**config.mk**
```make
export PLATFORM = ihp-sg13g2
export DESIGN_NAME = sobel_window_3x3
export DESIGN_NICKNAME = d
export VERILOG_FILES = /design/src/rtl/sobel_pkg.sv /design/src/rtl/sobel_kernel.sv /design/src/rtl/sobel_window_3x3.sv
export SDC_FILE = /design/constraint.sdc
export NUM_CORES = 1
export LEC_CHECK = 0
export ABC_AREA = 1
export BUFFER_PORTS_ARGS = -buffer_cell sg13g2_buf_1
export CAP_MARGIN = 20
export CORE_UTILIZATION = 35
export CTS_BUF_LIST = sg13g2_buf_4 sg13g2_buf_8
export DETAILED_ROUTE_END_ITERATION = 10
export GPL_ROUTABILITY_DRIVEN = 0
export PLACE_DENSITY = 0.64
export SYNTH_ARGS = -nofsm -noshare
export SYNTH_HDL_FRONTEND = slang
export SYNTH_HIERARCHICAL = 1
export SYNTH_SLANG_ARGS = --single-unit
export TNS_END_PERCENT = 20
```
**constraint.sdc**
```tcl
create_clock -name VGA_CLK -period 1.9 [get_ports VGA_CLK]
set_input_delay 0.095 -clock VGA_CLK [delete_from_list [all_inputs] [get_ports VGA_CLK]]
set_output_delay 0.095 -clock VGA_CLK [all_outputs]
set_load 0.1 [all_outputs]
```
**src/rtl/sobel_pkg.sv**
```systemverilog
// Shared types and constants for the 3x3 Sobel edge stage.
//   SOBEL_LAT : cycles from an accepted pixel to its oEDGE beat
//   PIX_W     : pixel width (line-buffer tap width)
//   GW        : signed gradient width; 4*(2^PIX_W-1) must fit as a positive value
//   PIX_MAX   : largest representable pixel value, used for saturation
package sobel_pkg;

  localparam int unsigned SOBEL_LAT = 3;
  localparam int unsigned PIX_W     = 10;
  localparam int unsigned GW        = 13;
  localparam int unsigned PIX_MAX   = (1 << PIX_W) - 1;

  typedef logic        [PIX_W-1:0] pix_t;
  typedef logic signed [GW-1:0]    grad_t;
  typedef logic        [GW-1:0]    mag_t;

endpackage

```
**src/rtl/sobel_kernel.sv**
```systemverilog
// Sobel gradient and magnitude datapath (pipeline stages S2 and S3).
//   clk, rst_n   : pixel clock, asynchronous active-low reset
//   win_i        : 3x3 window, win_i[row][col], row 0 = top, col 0 = oldest
//   border_i     : window incomplete; forces the output to 0
//   valid_i      : S1 valid, carried alongside the data
//   thresh_i     : edge threshold (only used when SOBEL_THRESH_EN is defined)
//   edge_o       : saturated |Gx|+|Gy|, or binary all-ones/0 edge with SOBEL_THRESH_EN
//   valid_o      : edge_o qualifier
// Optional feature macro: SOBEL_THRESH_EN.
module sobel_kernel
  import sobel_pkg::*;
(
  input  logic                clk,
  input  logic                rst_n,
  input  pix_t [2:0][2:0]     win_i,
  input  logic                border_i,
  input  logic                valid_i,
  input  pix_t                thresh_i,
  output pix_t                edge_o,
  output logic                valid_o
);

  grad_t gx_q, gx_d;
  grad_t gy_q, gy_d;
  logic  border2_q;
  logic  v2_q;
  pix_t  edge_q, edge_d;
  mag_t  mag;
  pix_t  mag_sat;

  function automatic grad_t ext(input pix_t p);
    return grad_t'({{(GW-PIX_W){1'b0}}, p});
  endfunction

  function automatic mag_t absg(input grad_t g);
    grad_t n;
    n = -g;
    return g[GW-1] ? mag_t'(n) : mag_t'(g);
  endfunction

  // S2: signed column/row differences with [1 2 1] smoothing
  always_comb begin
    gx_d = (ext(win_i[0][2]) + (ext(win_i[1][2]) <<< 1) + ext(win_i[2][2]))
         - (ext(win_i[0][0]) + (ext(win_i[1][0]) <<< 1) + ext(win_i[2][0]));
    gy_d = (ext(win_i[2][0]) + (ext(win_i[2][1]) <<< 1) + ext(win_i[2][2]))
         - (ext(win_i[0][0]) + (ext(win_i[0][1]) <<< 1) + ext(win_i[0][2]));
  end

  // S3: L1 magnitude (max 8184 fits GW unsigned bits), saturated to pixel range
  always_comb begin
    mag     = absg(gx_q) + absg(gy_q);
    mag_sat = (mag > mag_t'(PIX_MAX)) ? pix_t'(PIX_MAX) : mag[PIX_W-1:0];
    edge_d  = '0;
    if (!border2_q) begin
`ifdef SOBEL_THRESH_EN
      edge_d = (mag_sat > thresh_i) ? '1 : '0;
`else
      edge_d = mag_sat;
`endif
    end
  end

`ifndef SOBEL_THRESH_EN
  // Threshold port is kept for a uniform interface; value ignored in this build.
  logic unused_thresh;
  assign unused_thresh = ^thresh_i;
`endif

  always_ff @(posedge clk or negedge rst_n) begin
    if (!rst_n) begin
      gx_q      <= '0;
      gy_q      <= '0;
      border2_q <= 1'b0;
      v2_q      <= 1'b0;
      edge_q    <= '0;
      valid_o   <= 1'b0;
    end else begin
      gx_q      <= gx_d;
      gy_q      <= gy_d;
      border2_q <= border_i;
      v2_q      <= valid_i;
      edge_q    <= edge_d;
      valid_o   <= v2_q;
    end
  end

  assign edge_o = edge_q;

endmodule

```
**src/rtl/sobel_window_3x3.sv**
```systemverilog
// 3x3 window assembly and Sobel edge magnitude, downstream of the line buffer.
//   VGA_CLK      : pixel clock (same as line-buffer reads)
//   iRST_N       : asynchronous active-low reset
//   iFRAME_START : one-cycle pulse before a frame's first line; clears the line count
//   READ_Request : pixel valid, high across the active part of each line
//   iPIX         : current-line pixel (bottom window row)
//   taps0x       : previous line (middle window row)
//   taps1x       : line before previous (top window row)
//   iTHRESH      : edge threshold (only used when SOBEL_THRESH_EN is defined)
//   oEDGE        : edge value, 3 cycles after its accepted pixel
//   oVALID       : READ_Request delayed 3 cycles
// Optional feature macro: SOBEL_THRESH_EN (binary thresholded output).
// DW must equal sobel_pkg::PIX_W.
module sobel_window_3x3
  import sobel_pkg::*;
#(
  parameter int DW = 10,
  parameter int XW = 13,
  parameter int YW = 11
) (
  input  logic          VGA_CLK,
  input  logic          iRST_N,
  input  logic          iFRAME_START,
  input  logic          READ_Request,
  input  logic [DW-1:0] iPIX,
  input  logic [DW-1:0] taps0x,
  input  logic [DW-1:0] taps1x,
  input  logic [DW-1:0] iTHRESH,
  output logic [DW-1:0] oEDGE,
  output logic          oVALID
);

  pix_t [2:0][2:0] win_q, win_d;   // [row][col], col 2 = newest
  logic            rr_q;
  logic            fall;
  logic [XW-1:0]   col_q, col_d;
  logic [YW-1:0]   row_q, row_d;
  logic            border_q, border_d;
  logic            v1_q;

  assign fall = rr_q & ~READ_Request;

  always_comb begin
    win_d = win_q;
    if (READ_Request) begin
      for (int unsigned r = 0; r < 3; r++) begin
        win_d[r][0] = win_q[r][1];
        win_d[r][1] = win_q[r][2];
      end
      win_d[0][2] = taps1x;
      win_d[1][2] = taps0x;
      win_d[2][2] = iPIX;
    end
  end

  always_comb begin
    col_d = col_q;
    if (READ_Request) begin
      if (col_q != '1) col_d = col_q + XW'(1);
    end else if (fall) begin
      col_d = '0;
    end
  end

  // Frame start takes priority over a coincident end-of-line increment.
  always_comb begin
    row_d = row_q;
    if (iFRAME_START) begin
      row_d = '0;
    end else if (fall && (row_q != '1)) begin
      row_d = row_q + YW'(1);
    end
  end

  // Uses pre-increment counters: the window ending at this pixel is complete
  // only once two earlier columns and two earlier lines exist.
  assign border_d = (col_q < XW'(2)) || (row_q < YW'(2));

  always_ff @(posedge VGA_CLK or negedge iRST_N) begin
    if (!iRST_N) begin
      win_q    <= '0;
      rr_q     <= 1'b0;
      col_q    <= '0;
      row_q    <= '0;
      border_q <= 1'b0;
      v1_q     <= 1'b0;
    end else begin
      win_q    <= win_d;
      rr_q     <= READ_Request;
      col_q    <= col_d;
      row_q    <= row_d;
      border_q <= border_d;
      v1_q     <= READ_Request;
    end
  end

  sobel_kernel u_kernel (
    .clk      (VGA_CLK),
    .rst_n    (iRST_N),
    .win_i    (win_q),
    .border_i (border_q),
    .valid_i  (v1_q),
    .thresh_i (iTHRESH),
    .edge_o   (oEDGE),
    .valid_o  (oVALID)
  );

endmodule

```
## Word level (Yosys, flattened, before mapping)

Cells that the tools add are included.

- Register bits: 155
- Input port bits: 44
- Output and inout port bits: 11
- Logic and storage cells: 56

- Add/subtract/negate cells: 15
- Magnitude comparators: 3
- Equal/unequal tests: 3
- Muxes and demuxes: 9
- Bitwise logic cells: 2
- Reduce and logical (&&, ||, !) cells: 5

Operators by type and width:

| kind | number |
|---|---|
| 2-to-1 mux 13 bit | 5 |
| adder 13 x 11 -> 13 bit | 4 |
| adder 10 x 11 -> 12 bit | 4 |
| negator 13 bit | 2 |
| subtractor 13 bit | 2 |
| 2-to-1 mux 11 bit | 2 |
| 2-to-1 mux 10 bit | 2 |
| adder 13 x 1 -> 13 bit, second input constant | 1 |
| adder 13 bit | 1 |
| greater-than comparator 13 x 10 -> 1 bit, second input constant | 1 |
| less-than comparator 13 x 2 -> 1 bit, second input constant | 1 |
| != test 13 bit, second input constant | 1 |
| adder 11 x 1 -> 11 bit, second input constant | 1 |
| less-than comparator 11 x 2 -> 1 bit, second input constant | 1 |
| != test 11 bit, second input constant | 1 |
| nonzero test 2 bit | 2 |
| != test 2 x 1 -> 1 bit, second input constant | 1 |
| AND reduction 2 bit | 1 |
| AND 1 bit | 1 |
| logical AND 1 bit | 1 |
| logical OR 1 bit | 1 |
| NOT 1 bit | 1 |

## Longest topological paths before layout

Gate-level depths: netlist of run 1.

- Depth in word-level cells: 6
- Gate-level depth with buffers: 27
- Gate-level depth less buffers: 27

## By module

The synthesis of run 1 kept the hierarchy.

By module, submodules not included:

| module | instances | cells each | area each (µm²) | seq. area each (µm²) |
|---|---|---|---|---|
| sobel_kernel | 1 | 779 | 9001.2 | 1861.6 |
| sobel_window_3x3 | 1 | 453 | 8685.5 | 5682.7 |

## Worst setup path before layout of run 1

Ideal clock, no wire load.

- Path type: reg2reg
- From: register win_q[20] (netlist bit)
- To: register u_kernel.gx_q[12]
- Library setup time: 0.118 ns
- Arrival time: 1.852 ns
- Data required time: 1.782 ns
- Path slack: -0.070 ns
- Stages on the path, launching flop included: 23
- Buffers on the path: 1
- Period minus slack after synthesis: 1.970 ns
- Cells stage by stage: dfrbpq_1 -> buf_8 -> xnor2_1 -> xnor2_1 -> a21oi_1 -> xnor2_1 -> xnor2_1 -> nor2_1 -> a21oi_1 -> o21ai_1 -> nand2_2 -> nand2_2 -> nand2_2 -> nand2_2 -> nand2_2 -> nand2_2 -> nand2_2 -> nand3_1 -> nand3_1 -> nand2_2 -> nand2_2 -> nand2_2 -> nand2_2

- Word-level cells in the longest chain between the ends: 3

RTL lines:

| item | RTL line | RTL |
|---|---|---|
| from (decl) | sobel_window_3x3.sv:33 | `pix_t [2:0][2:0] win_q, win_d;` |
| from (signal assigned) | sobel_window_3x3.sv:88 | `win_q <= win_d;` |
| adder 10 x 11 -> 12 bit | sobel_kernel.sv:43 | `gx_d = (ext(win_i[0][2]) + (ext(win_i[1][2]) <<< 1) + ext(win_i[2][2]))` |
| adder 13 x 11 -> 13 bit | sobel_kernel.sv:43 |  |
| subtractor 13 bit | sobel_kernel.sv:44 | `- (ext(win_i[0][0]) + (ext(win_i[1][0]) <<< 1) + ext(win_i[2][0]));` |
| via u_kernel.gx_d[12] | sobel_kernel.sv:23 | `grad_t gx_q, gx_d;` |
| to (signal assigned) | sobel_kernel.sv:78 | `gx_q <= gx_d;` |
| to (decl) | sobel_kernel.sv:23 |  |

The timed path passes the listed nets, and every way through them passes these cells.
A chain may end at the register's enable or synchronous reset.

## Worst setup path in the final report of run 1

- From: register win_q[23] (netlist bit)
- To: register u_kernel.gy_q[4]

- Word-level cells in the longest chain between the ends: 2

RTL lines:

| item | RTL line | RTL |
|---|---|---|
| adder 13 x 11 -> 13 bit | sobel_kernel.sv:46 | `- (ext(win_i[0][0]) + (ext(win_i[0][1]) <<< 1) + ext(win_i[0][2]));` |
| subtractor 13 bit | sobel_kernel.sv:46 |  |
| via u_kernel.gy_d[4] | sobel_kernel.sv:24 | `grad_t gy_q, gy_d;` |
| to (signal assigned) | sobel_kernel.sv:79 | `gy_q <= gy_d;` |
| to (decl) | sobel_kernel.sv:24 |  |

The timed path passes the listed nets, and every way through them passes these cells.

==> results of run 1 <==
cells by family after synthesis:
group,share of synthesized area
flip-flops,0.427
buffers and inverters,0.0675
AO/OA/AOI/OAI,0.0925
multiplexers,0.0308
XOR/XNOR,0.149
AND/OR/NAND/NOR,0.234
flip-flops by register name, indices dropped and copies added (netlist names), 10 cells and up:
register / flops
row_q: 11
u_kernel/gy_q: 13
u_kernel/gx_q: 12
col_q: 13
u_kernel/edge_o: 10
win_q: 90
worst register-to-register path, delay by kind of cell (launching register included):
family	cells	stage delay, ns
buffers and inverters	9	0.63
AOI/OAI and AO/OA	1	0.17
xor gates and xnor gates	4	0.59
DFF	1	0.19
and+or+nand+nor	7	0.45
synth_stat cells (4+ instances only):
cell      instances  area [sq um]
nand2_1         195          1420
inv_1           164           893
dfrbpq_1        154          7540
xnor2_1         121          1760
a21oi_1         104           943
nor2_1           90           653
o21ai_1          66           599
xor2_1           60           871
nand3_1          57           517
nand2b_1         42           381
nand2_2          41           446
mux2_1           30           544
nor2b_1          28           254
buf_1            19           138
nand4_1          15           163
or2_1             9          81.6
nand2b_2          5          72.6
nor3_1            5          45.4
nor4_1            5          54.4
a21oi_2           4          58.1
buf_8             4          94.3
inv_2             4          29.0
layout make-up:
cell class                      count  area share
Sequential cell                   154       0.350
Multi-Input combinational cell    884       0.420
Clock buffer                       49      0.0534
Clock inverter                      8     0.00201
Timing Repair Buffer              344       0.131
Inverter                          169      0.0433
layer usage:
layer / GRT usage / vias up
Metal1: - / 4773
Metal2: 0.144 / 3636
Metal3: 0.0899 / 42
Metal4: 0 / 0
Metal5: 0 / -
path summary, 6_finish.rpt:
path | startpoint | end | slack, ns | depth (start not counted)
worst max register to register | win_q[23]$_DFFE_PN0P_ | u_kernel/gy_q[4]$_DFF_PN0_ | -0.24 | 21
max in group asynchronous | iRST_N | u_kernel/gx_q[2]$_DFF_PN0_ | 1.24 | 3
worst min register to register | u_kernel/v2_q$_DFF_PN0_ | u_kernel/valid_o$_DFF_PN0_ | 0.20 | 0
worst max-delay path | win_q[23]$_DFFE_PN0P_ | u_kernel/gy_q[4]$_DFF_PN0_ | -0.24 | 21
worst min-delay path | iRST_N | col_q[1]$_DFFE_PN0P_ | 0.14 | 1
min in group VGA_CLK | u_kernel/v2_q$_DFF_PN0_ | u_kernel/valid_o$_DFF_PN0_ | 0.20 | 0
per-stage QoR:
stage / hold WS, ns / total power, W / setup TNS, ns / util / setup WS [ns]
floorplan: 0.127 / 0.0113 / -0.117 / - / -0.0335
global placement: 0.193 / 0.0130 / -0.937 / 0.388 / -0.148
detailed placement: 0.186 / 0.0132 / -1.96 / 0.388 / -0.217
CTS: 0.00321 / 0.0164 / -1.64 / 0.428 / -0.182
global route: 0.164 / 0.0178 / -7.09 / 0.433 / -0.431
finish: 0.139 / 0.0166 / -1.96 / 0.433 / -0.237
report_power, final:
part / internal (W) / switching, W / total, W
Sequential: 0.00533 / 0.000229 / 0.00556
Clock: 0.00190 / 0.00101 / 0.00291
Combinational: 0.00397 / 0.00414 / 0.00811
Total: 0.0112 / 0.00537 / 0.0166
timing repair:
| item | CTS | global route |
|---|---|---|
| pin swaps | 18 | 28 |
| setup buffers | 32 | 14 |
| endpoints found under the hold margin | 32 | 3 |
| hold buffers | 29 | 3 |
| setup endpoints to repair | 18 | 26 |
| resized for setup | 18 | 25 |
==> flow_summary.ini, run 1 <==
[clock_network]
clock_sinks = 154
htree_num_levels = 5
clkLatencyLatePin_ns = 0.30
numCtsBuffers = 49
cts_root_buf = buf_8
cts_tree = built
clock_path_buffers = 3
clk_pin_slew_ns = 0.03

[route]
avgRoutedWirePerCell_um = 17.9
top_layer_used = Metal4
route.metal3.wl_mm = 12.1
dr.first_iter.drc_count = 285
wirelength_mm = 28.8
viasPerCell = 5.26
ant_nets = 0
num_vias = 8451
first_pass_iters = 4
drc = 0
dr_wl_metal4_um = 238
wl_metal2_mm = 16.5

[critical_path]
path_delay_family = buffers and inverters
cp_num_buf_inv = 9
path_cells = xnor2_1 > xnor2_1 > nand2_2 > nand2_2 > xor2_1 > nand2b_2 > nand2_2 > nand2b_1 > nand3_1 > nand2_2 > o21ai_1 > buf_1 > buf_1 > buf_1 > buf_1 > buf_1 > buf_1 > buf_1 > buf_1 > buf_1 > xor2_1
worstSetupStartpointType = register
path_common_cell = buf_1
cp_max_fo = 3
arrival_ns = 2.32
critPathRequiredTime_ns = 2.08
cp_slowest_cell = dfrbpq_2
critPathKind = reg2reg
end_kind = register
critical_path.max_stage_delay_ns = 0.19

[synthesis]
synth.distinct_cells = 29
syn_nets = 1276
ys.flop_type = dfrbpq_1
yosysSeqAreaShare = 0.427
synthesis.area_sq_um = 17700
yosys_warnings = 4
avgSynthCellArea_sq_um = 14.4
ys_ff_latch = 154
synthCells = 1232

[final_layout]
fin_area_sq_um = 21600
diodes = 0
fin_nets = 1646
fin_cells = 1608
seqCellArea_sq_um = 7560
drive_gt1_frac = 0.103
multi_input_area_sq_um = 9090
syn_to_final_growth_pct = 22.3
layout_commonest_cell = buf_1
layout_common_cells = buf_1, nand2_1, inv_1
fillers = 3118

[sta]
max_slew_margin = 0.826
timing.final.ws_setup_ns = -0.237
worst_pin_slew_ns = 0.435
fin_crit_sh = 1.12
drv_slew = 0
finalSetupViolCount = 12
fin_crit_ns = 2.14
hold_violations = 0
fmaxAchievable_mhz = 468
drv_fanout = 1
fin_worst_skew_ns = 0.00602
rsz0062_at_grt = true

[global_route]
grt_max_degree = 17
grt.overflow.total = 0
grt_pass1_wl_mm = 48.1
antenna_found_initial = 0
grtUsageTotal = 0.0571
grt_pass1_vias = 8507

[power_and_ir_drop]
ir_worst_vdd_uv = 18200
p_leak_nw = 1890
power-per-cell-area_nw_per_um2 = 767

[floorplanning]
num_rows = 59
n_tap_cell = 0
ios = 55
design.core.area_sq_um = 50000
dieWidth_um = 260
floorplan.initialDensity = 0.354
die_height_um = 260
dieArea_sq_um = 67500

[outcome]
violations = max-fanout violations, negative setup slack
status = complete, but fails checks

[placed_design]
dpl.hpwl_mm = 22.3
port_buffers = 44
place_area_sq_um = 19400
dpl.cell_count = 1474

[min_path]
hold_class = in2async

[flow_run]
maxCapViolCount = 0
Power figures use the tool's default switching activity.
==> run 2: changes to the inputs <==
- ABC_AREA: 1 -> default
- PLACE_DENSITY: 0.64 -> 0.62
- clock period: 1.9 -> 2.7 ns (I/O delays scaled with it)
==> flow_summary.ini, run 2 <==
[final_layout]
largest-register = win_q
diodes = 0
syn_to_final_growth_pct = 9.08
drive_gt1_frac = 0.0467
largest_reg_flops = 90
fin_cells = 1456
reg_top3 = win_q (90), col_q (13), u_kernel/gy_q (13)
multi_input_area_sq_um = 11600
layout_common_cells = xnor2_1, dfrbpq_1, nor2_1
seqCellArea_sq_um = 7540
fin_nets = 1496
fillers = 3571

[sta]
max_slew_margin = 0.831
worst_pin_slew_ns = 0.424
drv_slew = 0
fin_crit_ns = 2.48
tns_ns = 0
fin_worst_skew_ns = 0.0241
timing.final.ws_setup_ns = 0.223
fin_crit_sh = 0.918
drv_fanout = 1
worst_hold_slack_ns = 0.0237
finalSetupViolCount = 0
rsz0062_at_grt = true
fmaxAchievable_mhz = 404
hold_violations = 0

[global_route]
grt.overflow.total = 0
grtUsageTotal = 0.0569
grt_pass1_vias = 9323
grt_max_degree = 17
grt_pass1_wl_mm = 53.8
antenna_found_initial = 0

[placed_design]
pre_cts_slack_ns = 0.260
port_buffers = 44
dpl.hpwl_mm = 24.8
dpl.cell_count = 1372

[synthesis]
ys.flop_type = dfrbpq_1
yosysSeqAreaShare = 0.375
syn_nets = 1371
synthCells = 1327
yosysTopAreaCell = dfrbpq_1
synthTopCellsByArea = dfrbpq_1, xnor2_1, mux2_1
ys_ff_latch = 154
synthesis.area_sq_um = 20100
synthTopCellsByCount = dfrbpq_1, xnor2_1, nor2_1
avgSynthCellArea_sq_um = 15.2
synth.distinct_cells = 38
synth_top_area_share = 0.375
yosys_warnings = 4

[critical_path]
cp_slowest_cell = xnor2_1
path_delay_family = compound AO/OA/AOI/OAI gates
arrival_ns = 2.65
path_common_cell = a221oi_1
path_depth = 12
end_kind = register
r2r_cells = 12
cp_num_buf_inv = 0
critPathKind = reg2reg
cp_max_fo = 7
path_cells = xnor2_1 > xor2_1 > a221oi_1 > nor4_2 > xnor2_1 > a221oi_1 > a21o_1 > or2_1 > a221oi_1 > o21ai_1 > a221oi_1 > xnor2_1
critPathRequiredTime_ns = 2.87
critical_path.max_stage_delay_ns = 0.28
worstSetupStartpointType = register

[floorplanning]
n_tap_cell = 0
ios = 55
num_rows = 63
dieArea_sq_um = 75500
design.core.area_sq_um = 57000
dieWidth_um = 275
die_height_um = 275
floorplan.initialDensity = 0.353

[outcome]
violations = max-fanout violations
status = complete, but fails checks

[route]
avgRoutedWirePerCell_um = 22.2
num_vias = 9122
route.metal3.wl_mm = 14.6
viasPerCell = 6.27
dr_wl_metal4_um = 399
wl_metal2_mm = 17.4
ant_nets = 0
wirelength_mm = 32.4
dr.first_iter.drc_count = 449
drc = 0
first_pass_iters = 5

[min_path]
hold_class = in2reg
hold_depth = 2

[clock_network]
clk_pin_slew_ns = 0.03
numCtsBuffers = 49
cts_tree = built
clock_path_buffers = 3
clock_sinks = 154
htree_num_levels = 5
cts_root_buf = buf_8
clkLatencyLatePin_ns = 0.32

[power_and_ir_drop]
power-per-cell-area_nw_per_um2 = 572
p_leak_nw = 2310
power.total_w = 0.0126
ir_worst_vdd_uv = 17000

[flow_run]
maxCapViolCount = 0
==> run 2: cell types whose count changed after synthesis, moves of 31 or more <==
cell,before,now
nor3_1,5,36
buf_1,19,52
nand2_1,195,105
mux2_1,30,97
xnor2_1,121,154
inv_1,164,50
nand2_2,41,3
a221oi_1,1,36
o21ai_1,66,114
nor2_1,90,125
==> run 2: where the power goes <==
group,internal [W],switching [W]
Sequential,0.00386,0.000325
Combinational,0.00287,0.00345
Clock,0.00133,0.000719
==> run 2: through the flow <==
stage | utilization | instance area, sq um
finish | 0.385 | 22000
global route | 0.385 | 22000
CTS | 0.383 | 21800
detailed placement | 0.356 | 20300
global placement | 0.356 | 20300
floorplan | - | 20100
==> run 2: worst paths after layout <==
kind / end / startpoint / slack [ns]
setup / recovery: u_kernel/gy_q[11]$_DFF_PN0_ / win_q[66]$_DFFE_PN0P_ / 0.22
hold / removal: win_q[58]$_DFFE_PN0P_ / taps0x[8] / 0.02
setup reg to reg: u_kernel/gy_q[11]$_DFF_PN0_ / win_q[66]$_DFFE_PN0P_ / 0.22
hold reg to reg: u_kernel/border2_q$_DFF_PN0_ / border_q$_DFF_PN0_ / 0.19
max in group asynchronous: win_q[26]$_DFFE_PN0P_ / iRST_N / 1.59
min in group asynchronous: u_kernel/edge_o[9]$_DFF_PN0_ / iRST_N / 0.24
==> run 2: timing repair <==
action	CTS	global route
endpoints found under the hold margin	21	6
setup buffers	0	2
gates resized for setup	0	1
hold buffers	21	6
setup endpoints to repair	0	9
==> run 2: cells by family after synthesis <==
kind of cell,Yosys count,share of synthesized area
and+or+nand+nor,454,0.195
AOI/OAI and AO/OA,294,0.148
DFF,154,0.375
buffers and inverters,124,0.0477
xor gates and xnor gates,202,0.146
muxes,99,0.0894
==> run 2: area by class of cell <==
type | count | area share
inverters | 51 | 0.0127
repair buffers | 147 | 0.0601
clock buffers | 49 | 0.0526
multi-input cells | 1049 | 0.530
flip-flops and latches | 154 | 0.343
clock inverters | 6 | 0.00149
==> run 2: routing by layer <==
metal | share of wire | track usage | vias to the layer above
Metal4 | 0.012 | 0 | 2
Metal2 | 0.54 | 0.136 | 4056
Metal1 | - | - | 4941
Metal5 | 0.00015 | 0 | -
Metal3 | 0.45 | 0.0950 | 123
==> run 3: changes to the inputs <==
- CELL_PAD_IN_SITES_DETAIL_PLACEMENT: default -> 2
- CELL_PAD_IN_SITES_GLOBAL_PLACEMENT: default -> 2
- PLACE_DENSITY: 0.62 -> 0.82
- REMOVE_ABC_BUFFERS: default -> 1
==> flow_summary.ini, run 3 (synthesized netlist as in run 2, its figures left out) <==
[power_and_ir_drop]
ir_worst_vdd_uv = 13900
power-per-cell-area_nw_per_um2 = 586
power.total_w = 0.0129
p_leak_nw = 2270

[global_route]
grt_pass1_vias = 10134
grt.overflow.total = 0
grtUsageTotal = 0.0691
grt_max_degree = 17
grt_pass1_wl_mm = 65.0
antenna_found_initial = 0

[critical_path]
worstSetupStartpointType = register
critical_path.max_stage_delay_ns = 0.25
cp_num_buf_inv = 0
critPathRequiredTime_ns = 2.88
path_cells = xor2_1 > xnor2_1 > mux2_1 > a21o_1 > xnor2_1 > or2_1 > a221oi_1 > a21o_1 > a221oi_1 > o21ai_1 > a21o_1 > xnor2_1
critPathKind = reg2reg
cp_max_fo = 6
cp_slowest_cell = dfrbpq_1
path_delay_family = compound AO/OA/AOI/OAI gates
end_kind = register
arrival_ns = 2.67

[sta]
fin_crit_ns = 2.49
max_slew_margin = 0.830
rsz0062_at_grt = true
finalSetupViolCount = 0
worst_pin_slew_ns = 0.427
hold_violations = 0
fin_crit_sh = 0.921
tns_ns = 0
timing.final.ws_setup_ns = 0.214
fmaxAchievable_mhz = 402
drv_fanout = 1
drv_slew = 0
fin_worst_skew_ns = 0.0104

[placed_design]
port_buffers = 44
dpl.hpwl_mm = 30.4
pre_cts_slack_ns = 0.187
place_area_sq_um = 20400

[final_layout]
largest_reg_flops = 90
drive_gt1_frac = 0.0478
fin_util = 0.386
fin_area_sq_um = 22000
diodes = 0
largest-register = win_q
fin_nets = 1505
fillers = 3896
reg_top3 = win_q (90), col_q (13), u_kernel/gy_q (13)
syn_to_final_growth_pct = 9.22
layout_common_cells = xnor2_1, dfrbpq_1, buf_1

[route]
ant_nets = 0
num_vias = 9377
drc = 0
wirelength_mm = 39.8
avgRoutedWirePerCell_um = 27.2
viasPerCell = 6.40
dr.first_iter.drc_count = 358
first_pass_iters = 4

[outcome]
violations = max-fanout violations
status = complete, but fails checks

[flow_run]
maxCapViolCount = 0

[clock_network]
clk_pin_slew_ns = 0.03
clock_sinks = 154
clkLatencyLatePin_ns = 0.31
cts_tree = built
numCtsBuffers = 49
cts_root_buf = buf_8
htree_num_levels = 5
clock_path_buffers = 3

[floorplanning]
dieWidth_um = 275
dieArea_sq_um = 75500
design.core.area_sq_um = 57000
num_rows = 63
die_height_um = 275
floorplan.initialDensity = 0.353
n_tap_cell = 0
ios = 55

[min_path]
hold_class = in2reg
-- run 3: cell count changes in the layout (fill, tap and decap cells not counted), sizes merged --
cell         previous run  this run
dlygate4sd3            27        22
buf                   169       183
-- run 3: report_power, final --
part,switching [W],internal (W)
sequential,0.000350,0.00386
combinational,0.00369,0.00291
clock,0.000733,0.00133
-- run 3: worst paths after layout --
| kind | start | to | slack, ns | cells after the start |
|---|---|---|---|---|
| worst max register to register | win_q[2]$_DFFE_PN0P_ | u_kernel/gy_q[10]$_DFF_PN0_ | 0.21 | 12 |
| min in group asynchronous | iRST_N | win_q[85]$_DFFE_PN0P_ | 0.46 | 2 |
| worst min-delay path | iPIX[6] | win_q[86]$_DFFE_PN0P_ | 0.02 | 2 |
| worst max-delay path | win_q[2]$_DFFE_PN0P_ | u_kernel/gy_q[10]$_DFF_PN0_ | 0.21 | 12 |
| worst min register to register | u_kernel/v2_q$_DFF_PN0_ | u_kernel/valid_o$_DFF_PN0_ | 0.19 | 0 |
| max in group asynchronous | iRST_N | win_q[56]$_DFFE_PN0P_ | 1.69 | 4 |
-- run 3: what timing repair did --
item,CTS,global route
endpoints found under the hold margin,20,2
hold buffers,20,2
gates resized for setup,0,2
setup endpoints to repair,0,14
setup buffers,0,8
-- run 3: per-layer routing --
layer / vias to the layer above / track usage / wire [um]
Metal1: 4963 / - / -
Metal4: 6 / 0.000453 / 379
Metal3: 80 / 0.101 / 16100
Metal5: - / 0 / 9
Metal2: 4328 / 0.184 / 23400
-- run 3: final cells by class --
type | count | area (sq um) | area share
Sequential cell | 154 | 7540 | 0.343
Timing Repair Buffer | 156 | 1340 | 0.0611
Multi-Input combinational cell | 1049 | 11600 | 0.529
Clock inverter | 6 | 32.7 | 0.00149
Inverter | 51 | 279 | 0.0127
Clock buffer | 49 | 1160 | 0.0526
-- run 3: through the flow --
stage,hold slack [ns],cells
5_1_grt,0.00148,1465
3_5_place_dp,0.185,1380
4_1_cts,0.000380,1455
3_3_place_gp,0.185,1380
6_report,0.0185,1465
2_1_floorplan,0.167,1254
